File: src/rtl/addsub_iter.sv
// Digit-serial two's-complement adder/subtractor.
// An accepted request is processed DIGIT bits per cycle, least significant
// slice first, and the result is held with its NZCV-style flags until the
// consumer takes it.
//
// state | meaning
// ------+------------------------------------------------------------
// IDLE  | waiting for a request; in_ready high
// RUN   | adding one DIGIT-bit slice per cycle, cnt selects the slice
// DONE  | ans/cout/V/Z/N valid and frozen; out_valid high until taken
module addsub_iter #(
  parameter int WIDTH = 32,
  parameter int DIGIT = 8
) (
  input  logic             clk,
  input  logic             rst_n,
  input  logic             in_valid,
  output logic             in_ready,
  input  logic [WIDTH-1:0] A,
  input  logic [WIDTH-1:0] B,
  input  logic             SUB,
  output logic             out_valid,
  input  logic             out_ready,
  output logic [WIDTH-1:0] ans,
  output logic             cout,
  output logic             V,
  output logic             Z,
  output logic             N
);

  localparam int NDIG = WIDTH / DIGIT;
  localparam int CW   = (NDIG > 1) ? $clog2(NDIG) : 1;
  localparam logic [DIGIT-1:0] DIG_ONES = '1;

  // Reject geometries where the slices would not tile the word exactly.
  generate
    if (WIDTH < 2 || DIGIT < 1 || (WIDTH % DIGIT) != 0) begin : g_bad_param
      $error("addsub_iter: WIDTH must be >= 2 and a multiple of DIGIT");
    end
  endgenerate

  typedef enum logic [1:0] {IDLE, RUN, DONE} state_t;

  state_t           state;
  logic [WIDTH-1:0] a_q;
  logic [WIDTH-1:0] b_q;
  logic [WIDTH-1:0] ans_q;
  logic             carry_q;
  logic [CW-1:0]    cnt;
  logic             cout_q;
  logic             v_q;
  logic             z_q;
  logic             n_q;

  logic [31:0]      shamt;
  logic [WIDTH-1:0] a_sh;
  logic [WIDTH-1:0] b_sh;
  logic [DIGIT-1:0] a_dig;
  logic [DIGIT-1:0] b_dig;
  logic [DIGIT:0]   sum_dig;
  logic [WIDTH-1:0] slice_mask;
  logic [WIDTH-1:0] ans_next;
  logic             c_msb_in;
  logic             last;

  assign in_ready  = (state == IDLE);
  assign out_valid = (state == DONE);
  assign ans       = ans_q;
  assign cout      = cout_q;
  assign V         = v_q;
  assign Z         = z_q;
  assign N         = n_q;

  // Slice adder: pick the current slice, add it with the running carry and
  // merge the sum back into the partial result.
  always_comb begin
    shamt      = 32'(cnt) * 32'(DIGIT);
    a_sh       = a_q >> shamt;
    b_sh       = b_q >> shamt;
    a_dig      = a_sh[DIGIT-1:0];
    b_dig      = b_sh[DIGIT-1:0];
    sum_dig    = {1'b0, a_dig} + {1'b0, b_dig} + {{DIGIT{1'b0}}, carry_q};
    slice_mask = WIDTH'(DIG_ONES) << shamt;
    ans_next   = (ans_q & ~slice_mask) | (WIDTH'(sum_dig[DIGIT-1:0]) << shamt);
    // Carry into the slice MSB recovered from the sum bit: s = a ^ b ^ cin.
    c_msb_in   = a_dig[DIGIT-1] ^ b_dig[DIGIT-1] ^ sum_dig[DIGIT-1];
    last       = (cnt == CW'(NDIG - 1));
  end

  // Sequencer and result registers; operands are captured only on accept.
  always_ff @(posedge clk or negedge rst_n) begin
    if (!rst_n) begin
      state   <= IDLE;
      a_q     <= '0;
      b_q     <= '0;
      ans_q   <= '0;
      carry_q <= 1'b0;
      cnt     <= '0;
      cout_q  <= 1'b0;
      v_q     <= 1'b0;
      z_q     <= 1'b0;
      n_q     <= 1'b0;
    end else begin
      case (state)
        IDLE: begin
          if (in_valid) begin
            a_q     <= A;
            // Subtraction as A + ~B + 1: invert B here, inject the +1 as carry.
            b_q     <= B ^ {WIDTH{SUB}};
            carry_q <= SUB;
            cnt     <= '0;
            state   <= RUN;
          end
        end
        RUN: begin
          ans_q   <= ans_next;
          carry_q <= sum_dig[DIGIT];
          cnt     <= cnt + CW'(1);
          if (last) begin
            cout_q <= sum_dig[DIGIT];
            v_q    <= c_msb_in ^ sum_dig[DIGIT];
            z_q    <= (ans_next == '0);
            n_q    <= ans_next[WIDTH-1];
            state  <= DONE;
          end
        end
        DONE: begin
          if (out_ready) state <= IDLE;
        end
        default: state <= IDLE;
      endcase
    end
  end

endmodule
File: config.mk
export PLATFORM = ihp-sg13g2
export DESIGN_NAME = addsub_iter
export DESIGN_NICKNAME = d
export VERILOG_FILES = /design/src/rtl/addsub_iter.sv
export SDC_FILE = /design/constraint.sdc
export NUM_CORES = 1
export LEC_CHECK = 0
export ABC_AREA = 1
export ABC_CLOCK_PERIOD_IN_PS = 2100
export BUFFER_PORTS_ARGS = -buffer_cell sg13g2_buf_2
export CAP_MARGIN = 20
export CORE_MARGIN = 22
export CORE_UTILIZATION = 40
export DETAILED_ROUTE_END_ITERATION = 12
export GPL_TIMING_DRIVEN = 0
export PLACE_DENSITY = 0.62
export SLEW_MARGIN = 0
export SYNTH_ARGS = -nofsm -noshare
export SYNTH_HDL_FRONTEND = slang
export SYNTH_SLANG_ARGS = --single-unit
File: constraint.sdc
create_clock -name clk -period 2.1 [get_ports clk]
set_input_delay 0.42 -clock clk [delete_from_list [all_inputs] [get_ports clk]]
set_output_delay 0.42 -clock clk [all_outputs]
set_load 0.01 [all_outputs]
==> results by group, run 1 <==
Floorplanning
  • Row count: 40
  • Die X: 199 um
  • Die area: between 0.03 and 0.04 sq mm
  • Num ports: roughly 110
  • Tap cells: 0
  • Initial Utilization: between 40% and 50%
  • Core Area: 0.0234 sq mm
  • Chip height: between 150 and 200 um

Timing
  • Max-slew headroom: ~88%
  • Clock skew: 0.00588 ns
  • Hold Vio Cnt, Final: 0
  • Period utilization: 103%
  • Final setup margin: -0.0638 ns
  • Final Critical Period: 2.16 ns
  • RSZ-0062 raised after global routing: true
  • Pins over their fanout limit: 1
  • Fmax: between 400 and 500 MHz
  • Endpoints failing setup: 1
  • Slew @ Worst Pin: slightly above 0.3 ns
  • Sum Neg Setup Slack: -0.0638 ns
  • Slew Viols, Final: 0

Drt
  • Metal3 wire length: between 10 and 15 mm
  • DRT Metal2 WL: 12.5 mm
  • Metal4 wire len: 778 um
  • Antenna Nets Post-Route: 0
  • Via count: roughly 4700
  • Drt total wl: between 20 and 25 mm
  • DRC viols: 0
  • DRT iter0 DRCs: approximately 240
  • Vias per inst: 6.06
  • Initial DRT Pass Iterations: 4
  • Routed len/inst: a little over 30 um

Placement
  • # port buffers: ~110
  • DP Cell Count: between 700 and 800
  • Placed cell areas: roughly 0.011 sq mm
  • GPL Wtd Cong: ~0.53
  • DPL Wire Length: around 19 mm

Logic synthesis
  • Synth Warn #: 1
  • Mapped Nets: 630
  • Syn Area/Cell: roughly 17 sq um
  • Syn Inst Count: roughly 560
  • Sequential area share after synthesis: a little over half
  • Yosys cell types: 29
  • Mapped cell area: roughly 0.0096 sq mm
  • Ys flop type: dfrbpq_1
  • Post-synthesis register bit count: 105

Clock network
  • CTS max path bufs: 2
  • Clk sinks: around 110
  • Clock transition at path regs: ~0.03 ns
  • H-tree depth: 4
  • Number of CTS-inserted buffers: 17
  • Root buffer cell: buf_8
  • Hold Buf Count CTS: 0
  • Worst-skew pair later-pin latency: about 0.30 ns
  • CTS tree: built

Layout
  • Fin cells: 776
  • Ant. Diodes: 0
  • Final nets: 840
  • Multi-input gate area: around 0.0041 sq mm
  • Final Instance Area: around 0.012 sq mm
  • Layout overhead on the synthesized area: 27.8%
  • Total area of sequential cells: 0.00515 sq mm
  • Fillers: ~1300
  • Share of post-route cells with drive strength above 1: about a quarter
  • Final Util: between 50% and 60%

Critical path
  • Worst Path Required: roughly 2.3 ns
  • Critical path launch point type: flip-flop
  • Slowest cell on crit path: dfrbpq_2
  • Cells along the critical path: buf_16 > nor2_2 > buf_8 > buf_4 > a22oi_1 > nand2_2 > xor2_1 > nand2_1 > nand2_2 > nand2_2 > nand2_2 > xnor2_1 > buf_8 > nand2_2 > o21ai_1 > nand2_1 > nor2_2 > nand3_1 > nor2_2 > nor2b_2 > nand2_2 > nand2_2
  • Crit Path Class: reg -> reg
  • Worst path bufs/invs: 4
  • Top cell family by delay on the critical path: simple AND/OR/NAND/NOR gates
  • Slowest stage delay, CP: 0.21 ns
  • CP Capture Type: flip-flop
  • CP most frequent cell: nand2_2
  • CP arrival: between 2 and 2.5 ns
  • Worst-path fanout max: 8

Hold path
  • Hold Path Class: reg -> reg

Global route
  • Pin count of the biggest net entering global routing: 17
  • Initial antenna violation count: 0
  • All-Layer GR Usage: 8.09%
  • First-pass GRT wire length: 35.5 mm
  • GRT overflow: 0
  • Vias in the first global route: 4989

Outcome
  • Failing checks: max-fanout violations, negative setup slack
  • Status: finished with violations

Job
  • Max-Cap Viols: 0
[cells by family (layout without fill, tap and decap cells)]
group	after synthesis	in the layout	share of synthesized area [%]
compound gates	114	114	11.2
mux	31	31	5.86
xor+xnor	45	45	6.81
simple gates	216	216	18.2
buf+inv	50	265	4.35
flops	105	105	53.6
[tightest hold or removal path: stages (launching register included)]
cell	delay (ns)
dfrbpq_1	0.18
nand2_1	0.04
o21ai_1	0.04
[cell type report]
cell class,instances,area share (%)
plain buffers,27,1.78
clock buffers,17,6.11
clock inverters,7,0.311
inverters,21,1.18
multi-input cells,406,33.6
flip-flops and latches,105,42.0
repair buffers,193,15.0
[sequential cells by signal, summed over array words and instances, names as in the netlist]
name and cells:
cout 1, V 1, N 1, carry_q 1
b_q 32, Z 1, cnt 2, state 2
a_q 32, ans 32
[what timing repair did]
action | 4_1_cts | 5_1_grt
endpoints found under the setup margin | 26 | 11
setup buffers | 38 | 7
gates resized for setup | 37 | 21
gates cloned | 0 | 0
pin swaps | 17 | 20
[placed cells by master, fill, tap and decap left out, types with 3 or more instances in the layout]
cell	instances
o21ai_1	67
buf_4	6
buf_2	113
xnor2_1	38
nand2_1	96
nor2_2	9
and2_1	3
a22oi_1	19
nor2b_1	5
buf_16	19
nor2_1	34
nand2_2	30
dfrbpq_1	103
mux2_1	31
inv_2	3
inv_1	23
buf_1	92
nor2b_2	3
xor2_1	7
nand2b_1	9
a21oi_1	25
nand3_1	23
buf_8	7
[path summary, 6_finish.rpt]
path | slack [ns] | start | depth (start not counted) | to
worst max-delay path | -0.06 | cnt[1] | 22 | Z
worst min-delay path | 0.29 | b_q[30] | 2 | b_q[30]
worst max register to register | -0.06 | cnt[1] | 22 | Z
worst min register to register | 0.29 | b_q[30] | 2 | b_q[30]
max in group asynchronous | 0.71 | rst_n | 5 | b_q[2]
min in group asynchronous | 0.52 | rst_n | 2 | state[1]
[metrics by stage]
step | setup WS (ns) | hold WS, ns
detailed placement | -0.763 | 0.282
finish | -0.0638 | 0.288
floorplan | 0.230 | 0.267
global route | -0.195 | 0.300
global placement | -0.278 | 0.279
CTS | -0.0142 | 0.291
[synthesized netlist by cell type (2+ instances only)]
| library cell | n | area [sq um] |
|---|---|---|
| a21oi_1 | 27 | 245 |
| a22oi_1 | 19 | 206 |
| and2_1 | 3 | 27.2 |
| buf_1 | 24 | 174 |
| buf_2 | 2 | 18.1 |
| dfrbpq_1 | 105 | 5140 |
| inv_1 | 18 | 98.0 |
| inv_8 | 2 | 36.3 |
| mux2_1 | 31 | 562 |
| nand2_1 | 113 | 820 |
| nand2_2 | 13 | 142 |
| nand2b_1 | 9 | 81.6 |
| nand3_1 | 23 | 209 |
| nor2_1 | 37 | 269 |
| nor2_2 | 6 | 65.3 |
| nor2b_1 | 6 | 54.4 |
| nor2b_2 | 2 | 25.4 |
| o21ai_1 | 67 | 608 |
| xnor2_1 | 38 | 552 |
| xor2_1 | 7 | 102 |
[layer usage]
metal / share of wire, % / track usage [%]
Metal5: 0 / 0
Metal4: 3.2 / 0.226
Metal3: 45 / 13.0
Metal2: 52 / 20.0
Power of run 1 is not shown: default switching activity piles up to over one toggle a cycle in this logic, so the estimate is an artifact.
==> run 2, diff against run 1 <==
--- a/config.mk
+++ b/config.mk
@@ -5,7 +5,7 @@
 export SDC_FILE = /design/constraint.sdc
 export NUM_CORES = 1
 export LEC_CHECK = 0
-export ABC_AREA = 1
+export ABC_AREA = 0
 export ABC_CLOCK_PERIOD_IN_PS = 2100
 export BUFFER_PORTS_ARGS = -buffer_cell sg13g2_buf_2
 export CAP_MARGIN = 20
==> results by group, run 2 <==
Logic synthesis
  • Top post-synthesis cells by count: 105 x dfrbpq_1, 63 x mux2_1, 53 x nand2_1, 51 x o21ai_1, 45 x xnor2_1
  • Yosys cell types: 33 (+14%)
  • Syn Inst Count: 502 (-11%)
  • Most common cell in the netlist: dfrbpq_1
  • Sequential area share after synthesis: 50.8% (-2.8 points)
  • Post-synthesis register bit count: 105 (unchanged)
  • Share of the synthesized area in the top cell type: 50.8% (-2.8 points)
  • Ys flop type: dfrbpq_1
  • Mapped cell area: 0.0101 sq mm (+5.6%)
  • Synth top area cells: dfrbpq_1 51%, mux2_1 11%, xnor2_1 6.4%, mux4_1 6.0%, o21ai_1 4.6%
  • Area leader, netlist: dfrbpq_1
  • Synth Warn #: 1 (unchanged)
  • Syn Area/Cell: 20.2 sq um (+18%)
  • Mapped Nets: 571 (-9.4%)

Job
  • Max-Cap Viols: 0 (unchanged)

Critical path
  • CP Capture Type: flip-flop
  • Crit Path Class: reg -> reg
  • Worst-path fanout max: 5 (-3)
  • CP arrival: 2.38 ns (+0.03 ns)
  • Worst Path Required: 2.27 ns (about the same)
  • Critical path launch point type: flip-flop

Clock network
  • CTS tree: built
  • CTS max path bufs: 2 (unchanged)
  • Clock transition at path regs: 0.03 ns (about the same)
  • Worst-skew pair later-pin latency: 0.30 ns (about the same)
  • Clk sinks: 105 (unchanged)
  • Root buffer cell: buf_8
  • Number of CTS-inserted buffers: 17 (unchanged)
  • Hold Buf Count CTS: 0 (unchanged)
  • H-tree depth: 4 (unchanged)

Timing
  • Hold Vio Cnt, Final: 0 (unchanged)
  • Pins over their fanout limit: 1 (unchanged)
  • Hold WS: 0.284 ns (-0.00422 ns)
  • Final Critical Period: 2.21 ns (+0.0468 ns)
  • Endpoints failing setup: 5 (+4)
  • RSZ-0062 raised after global routing: true
  • Period utilization: 105% (+2.2 points)
  • Fmax: 452 MHz (-2.1%)
  • Final setup margin: -0.111 ns (-0.0468 ns)
  • Slew @ Worst Pin: 0.293 ns (-0.0100 ns)
  • Clock skew: 0.00364 ns (-0.00224 ns)
  • Max-slew headroom: 88.3% (+0.40 points)
  • Slew Viols, Final: 0 (unchanged)

Global route
  • First-pass GRT wire length: 34.3 mm (-3.2%)
  • All-Layer GR Usage: 7.41% (-0.69 points)
  • Pin count of the biggest net entering global routing: 17 (unchanged)
  • Vias in the first global route: 4766 (-4.5%)
  • GRT overflow: 0 (unchanged)
  • Initial antenna violation count: 0 (unchanged)

Floorplanning
  • Core Area: 0.0246 sq mm (+5.4%)
  • Tap cells: 0 (unchanged)
  • Num ports: 107 (unchanged)
  • Die X: 203 um (+2.1%)
  • Initial Utilization: 41.2% (+0.090 points)
  • Die area: 0.0413 sq mm (+4.3%)
  • Row count: 41 (+2.5%)
  • Chip height: 203 um (+2.1%)

Drt
  • Routed len/inst: 32.0 um (+3.3%)
  • Via count: 4460 (-5.1%)
  • Antenna Nets Post-Route: 0 (unchanged)
  • DRT iter0 DRCs: 178 (-26%)
  • DRC viols: 0 (unchanged)
  • Initial DRT Pass Iterations: 4 (unchanged)
  • Drt total wl: 23.1 mm (-3.7%)
  • Vias per inst: 6.17 (+1.8%)

Layout
  • Layout overhead on the synthesized area: 25.0%
  • Ant. Diodes: 0 (unchanged)
  • Most common cell after layout, fill and taps aside: buf_2
  • Share of post-route cells with drive strength above 1: 22.1% (-3.3 points)
  • Fillers: 1344 (+2.7%)
  • Final nets: 787 (-6.3%)
  • Most frequent cells in the layout: 115 x buf_2, 109 x buf_1, 103 x dfrbpq_1

Outcome
  • Status: finished with violations
  • Failing checks: max-fanout violations, negative setup slack

Placement
  • GPL Wtd Cong: 0.558 (+5.4%)
  • DPL Wire Length: 17.7 mm (-6.5%)
  • # port buffers: 105 (unchanged)

Hold path
  • Hold Path Class: reg -> reg
==> run 2: cell types whose count changed in the layout (fill, tap and decap cells not counted), sizes merged, moves of 15 or more <==
| cell | before | now |
|---|---|---|
| nand3 | 23 | 3 |
| o21ai | 67 | 51 |
| nand2 | 126 | 53 |
| mux2 | 31 | 63 |
| mux4 | 0 | 16 |
| nor2 | 43 | 21 |
| a22oi | 19 | 4 |
==> run 2: layout make-up <==
class / instances / area, sq um / share of cell area [%]
Inverter: 13 / 72.6 / 0.573
Multi-Input combinational cell: 347 / 4570 / 36.0
Buffer: 33 / 334 / 2.63
Timing Repair Buffer: 201 / 1760 / 13.9
Clock inverter: 7 / 38.1 / 0.301
Clock buffer: 17 / 749 / 5.91
Sequential cell: 105 / 5150 / 40.6
==> run 2: logic make-up after synthesis <==
| kind of cell | Yosys count | synth area share, % |
|---|---|---|
| compound gates | 85 | 8.27 |
| xor+xnor | 47 | 6.73 |
| buf+inv | 50 | 4.96 |
| flops | 105 | 50.8 |
| mux | 79 | 17.3 |
| simple gates | 136 | 12.0 |
==> run 2: critical path: stages, from the launching register on <==
cell      delay [ns]
dfrbpq_2        0.25
mux4_1          0.30
buf_1           0.10
a22oi_1         0.14
a221oi_1        0.13
buf_1           0.10
or3_1           0.17
buf_1           0.09
a22oi_1         0.11
nor4_2          0.07
buf_8           0.09
nor4_2          0.12
nor4_2          0.08
or4_1           0.22
o21ai_1         0.09
==> run 2: what timing repair did <==
| action | in CTS | in global routing |
|---|---|---|
| setup buffers | 51 | 14 |
| resized for setup | 25 | 9 |
| cloned | 0 | 0 |
| pin swaps | 28 | 13 |
| endpoints found under the setup margin | 17 | 14 |
==> run 2: routing by layer <==
metal   share of wire [%]  track usage, %  wire, um
Metal4                1.8          0.0533       424
Metal5                  0               0         0
Metal2                 51            17.3     11700
Metal3                 47            12.7     11000
==> run 2: through the flow <==
stage	setup WS, ns	setup TNS, ns	util (%)	std cells	instance area (sq um)
finish	-0.111	-0.351	51.5	723	12700
global route	-0.198	-1.19	51.5	723	12700
global placement	-0.172	-0.523	45.0	607	11100
CTS	0.000772	0	51.3	719	12600
floorplan	0.138	0	-	502	10100
detailed placement	-0.505	-4.71	46.2	648	11400
==> run 2: path summary, 6_finish.rpt <==
path	startpoint	to	slack [ns]	depth (start not counted)
hold reg to reg	b_q[0]	b_q[0]	0.28	2
hold / removal	b_q[0]	b_q[0]	0.28	2
setup / recovery	cnt[0]	Z	-0.11	14
setup reg to reg	cnt[0]	Z	-0.11	14
max in group asynchronous	rst_n	b_q[14]	0.77	5
min in group asynchronous	rst_n	cout	0.45	2
Power of run 2 is left out for the same reason.
==> run 3, diff against run 2 <==
--- a/config.mk
+++ b/config.mk
@@ -9,12 +9,14 @@
 export ABC_CLOCK_PERIOD_IN_PS = 2100
 export BUFFER_PORTS_ARGS = -buffer_cell sg13g2_buf_2
 export CAP_MARGIN = 20
+export CELL_PAD_IN_SITES_DETAIL_PLACEMENT = 2
+export CELL_PAD_IN_SITES_GLOBAL_PLACEMENT = 2
 export CORE_MARGIN = 22
-export CORE_UTILIZATION = 40
+export CORE_UTILIZATION = 39
 export DETAILED_ROUTE_END_ITERATION = 12
 export GPL_TIMING_DRIVEN = 0
-export PLACE_DENSITY = 0.62
-export SLEW_MARGIN = 0
+export PLACE_DENSITY = 0.82
+export SETUP_SLACK_MARGIN = 0.02
 export SYNTH_ARGS = -nofsm -noshare
 export SYNTH_HDL_FRONTEND = slang
 export SYNTH_SLANG_ARGS = --single-unit
==> results by group, run 3 (synthesis results as in run 2) <==
Timing
  • Slew Viols, Final: 0 (unchanged)
  • Final Critical Period: 2.20 ns (-0.00994 ns)
  • RSZ-0062 raised after global routing: true
  • Sum Neg Setup Slack: -0.612 ns (-0.262 ns)
  • Fmax: 454 MHz (+0.45%)
  • Max-slew headroom: 85.6% (-2.7 points)
  • Final setup margin: -0.101 ns (+0.00994 ns)
  • Endpoints failing setup: 8 (+3)
  • Slew @ Worst Pin: 0.360 ns (+0.0671 ns)
  • Hold Vio Cnt, Final: 0 (unchanged)
  • Clock skew: 0.00383 ns (+0.000190 ns)
  • Pins over their fanout limit: 1 (unchanged)
  • Period utilization: 105% (-0.47 points)

Clock network
  • Number of CTS-inserted buffers: 17 (unchanged)
  • CTS tree: built
  • H-tree depth: 4 (unchanged)
  • CTS max path bufs: 2 (unchanged)
  • Clock transition at path regs: 0.03 ns (about the same)
  • Worst-skew pair later-pin latency: 0.30 ns (about the same)
  • Hold Buf Count CTS: 0 (unchanged)
  • Root buffer cell: buf_8
  • Clk sinks: 105 (unchanged)

Global route
  • Vias in the first global route: 4962 (+4.1%)
  • Initial antenna violation count: 0 (unchanged)
  • Metal3 Use GR: 12.7% (-0.019 points)
  • Pin count of the biggest net entering global routing: 17 (unchanged)
  • Metal4 Use GR: 0.126% (+0.073 points)
  • GRT overflow: 0 (unchanged)
  • Global Route Metal2 Usage: 20.6% (+3.3 points)
  • Gr busiest metal: Metal2
  • First-pass GRT wire length: 38.2 mm (+11%)
  • All-Layer GR Usage: 8.13% (+0.72 points)

Placement
  • GPL Wtd Cong: 0.553 (-0.90%)
  • Placed cell areas: 0.0114 sq mm (unchanged)
  • # port buffers: 105 (unchanged)
  • DPL Wire Length: 19.8 mm (+12%)
  • DP Cell Count: 648 (unchanged)

Critical path
  • CP Capture Type: flip-flop
  • CP arrival: 2.38 ns (about the same)
  • Slowest stage delay, CP: 0.24 ns (-0.06 ns)
  • Slowest cell on crit path: mux4_1
  • Worst-path fanout max: 5 (unchanged)
  • Cells along the critical path: buf_16 > mux4_1 > o21ai_1 > buf_2 > a221oi_1 > or3_1 > buf_8 > buf_1 > a22oi_1 > nor4_2 > buf_2 > nor4_2 > nor4_1 > or4_1 > o21ai_1
  • Crit Path Class: reg -> reg
  • Top cell family by delay on the critical path: simple AND/OR/NAND/NOR gates
  • Worst path bufs/invs: 5 (+1)
  • Critical path launch point type: flip-flop
  • Worst Path Required: 2.28 ns (about the same)

Outcome
  • Failing checks: max-fanout violations, negative setup slack
  • Status: finished with violations

Layout
  • Ant. Diodes: 0 (unchanged)
  • Final Instance Area: 0.0126 sq mm (-0.54%)
  • Multi-input gate area: 0.00454 sq mm (-0.64%)
  • Most frequent cells in the layout: 120 x buf_2, 103 x dfrbpq_1, 78 x buf_1
  • Total area of sequential cells: 0.00515 sq mm (unchanged)
  • Fillers: 1544 (+15%)
  • Final nets: 765 (-2.8%)
  • Most common cell after layout, fill and taps aside: buf_2
  • Layout overhead on the synthesized area: 24.4%
  • Share of post-route cells with drive strength above 1: 23.4% (+1.3 points)
  • Final Util: 49.4% (-2.1 points)
  • Fin cells: 701 (-3.0%)

Floorplanning
  • Row count: 42 (+2.4%)
  • Core Area: 0.0255 sq mm (+3.7%)
  • Die area: 0.0421 sq mm (+2.0%)
  • Chip height: 205 um (+1.0%)
  • Tap cells: 0 (unchanged)
  • Die X: 205 um (+1.0%)
  • Num ports: 107 (unchanged)
  • Initial Utilization: 39.7% (-1.5 points)

Drt
  • Initial DRT Pass Iterations: 4 (unchanged)
  • DRT iter0 DRCs: 149 (-16%)
  • DRC viols: 0 (unchanged)
  • Antenna Nets Post-Route: 0 (unchanged)
  • Via count: 4486 (+0.58%)
  • Drt total wl: 25.7 mm (+11%)
  • Routed len/inst: 36.7 um (+15%)
  • Vias per inst: 6.40 (+3.7%)

Job
  • Max-Cap Viols: 0 (unchanged)

Hold path
  • Hold Path Class: in -> reg
run 3: changes by cell type in the layout (fill, tap and decap cells not counted), moves of 2 or more:
cell and delta:
buf_1 -31, buf_2 +5, buf_16 +3, buf_4 +2, nor4_1 +2, nor4_2 -2
run 3: final cells by class:
class | instances | share of cell area (%)
plain buffers | 35 | 3.20
clock buffers | 17 | 5.95
clock inverters | 7 | 0.302
inverters | 13 | 0.562
multi-input cells | 347 | 36.0
flip-flops and latches | 105 | 40.8
repair buffers | 177 | 13.1
run 3: per-stage QoR:
stage                     worst slack (ns)  hold WS (ns)
final                               -0.101         0.259
after global routing                -0.207         0.243
after CTS                          -0.0418         0.234
after detailed placement            -0.574         0.278
after global placement              -0.197         0.271
after floorplan                      0.138         0.262
run 3: what timing repair did:
| action | in CTS | in global routing |
|---|---|---|
| setup buffers | 23 | 7 |
| gates resized for setup | 29 | 4 |
| pin swaps | 16 | 13 |
| setup endpoints to repair | 17 | 13 |
| hold endpoints to repair | 0 | 0 |
run 3: worst paths after layout:
| path | from | cells after the start | slack, ns | to |
|---|---|---|---|---|
| min in group asynchronous | rst_n | 2 | 0.49 | b_q[4] |
| max in group asynchronous | rst_n | 5 | 0.78 | ans[18] |
| worst max register to register | cnt[0] | 15 | -0.10 | Z |
| worst min-delay path | out_ready | 2 | 0.26 | state[1] |
| worst min register to register | b_q[1] | 2 | 0.28 | b_q[1] |
| worst max-delay path | cnt[0] | 15 | -0.10 | Z |
run 3: layer usage:
| layer | routed length (um) | part of all wire [%] |
|---|---|---|
| Metal5 | 0 | 0 |
| Metal4 | 541 | 2.1 |
| Metal3 | 11200 | 44 |
| Metal2 | 13900 | 54 |
Power of run 3 is left out for the same reason.
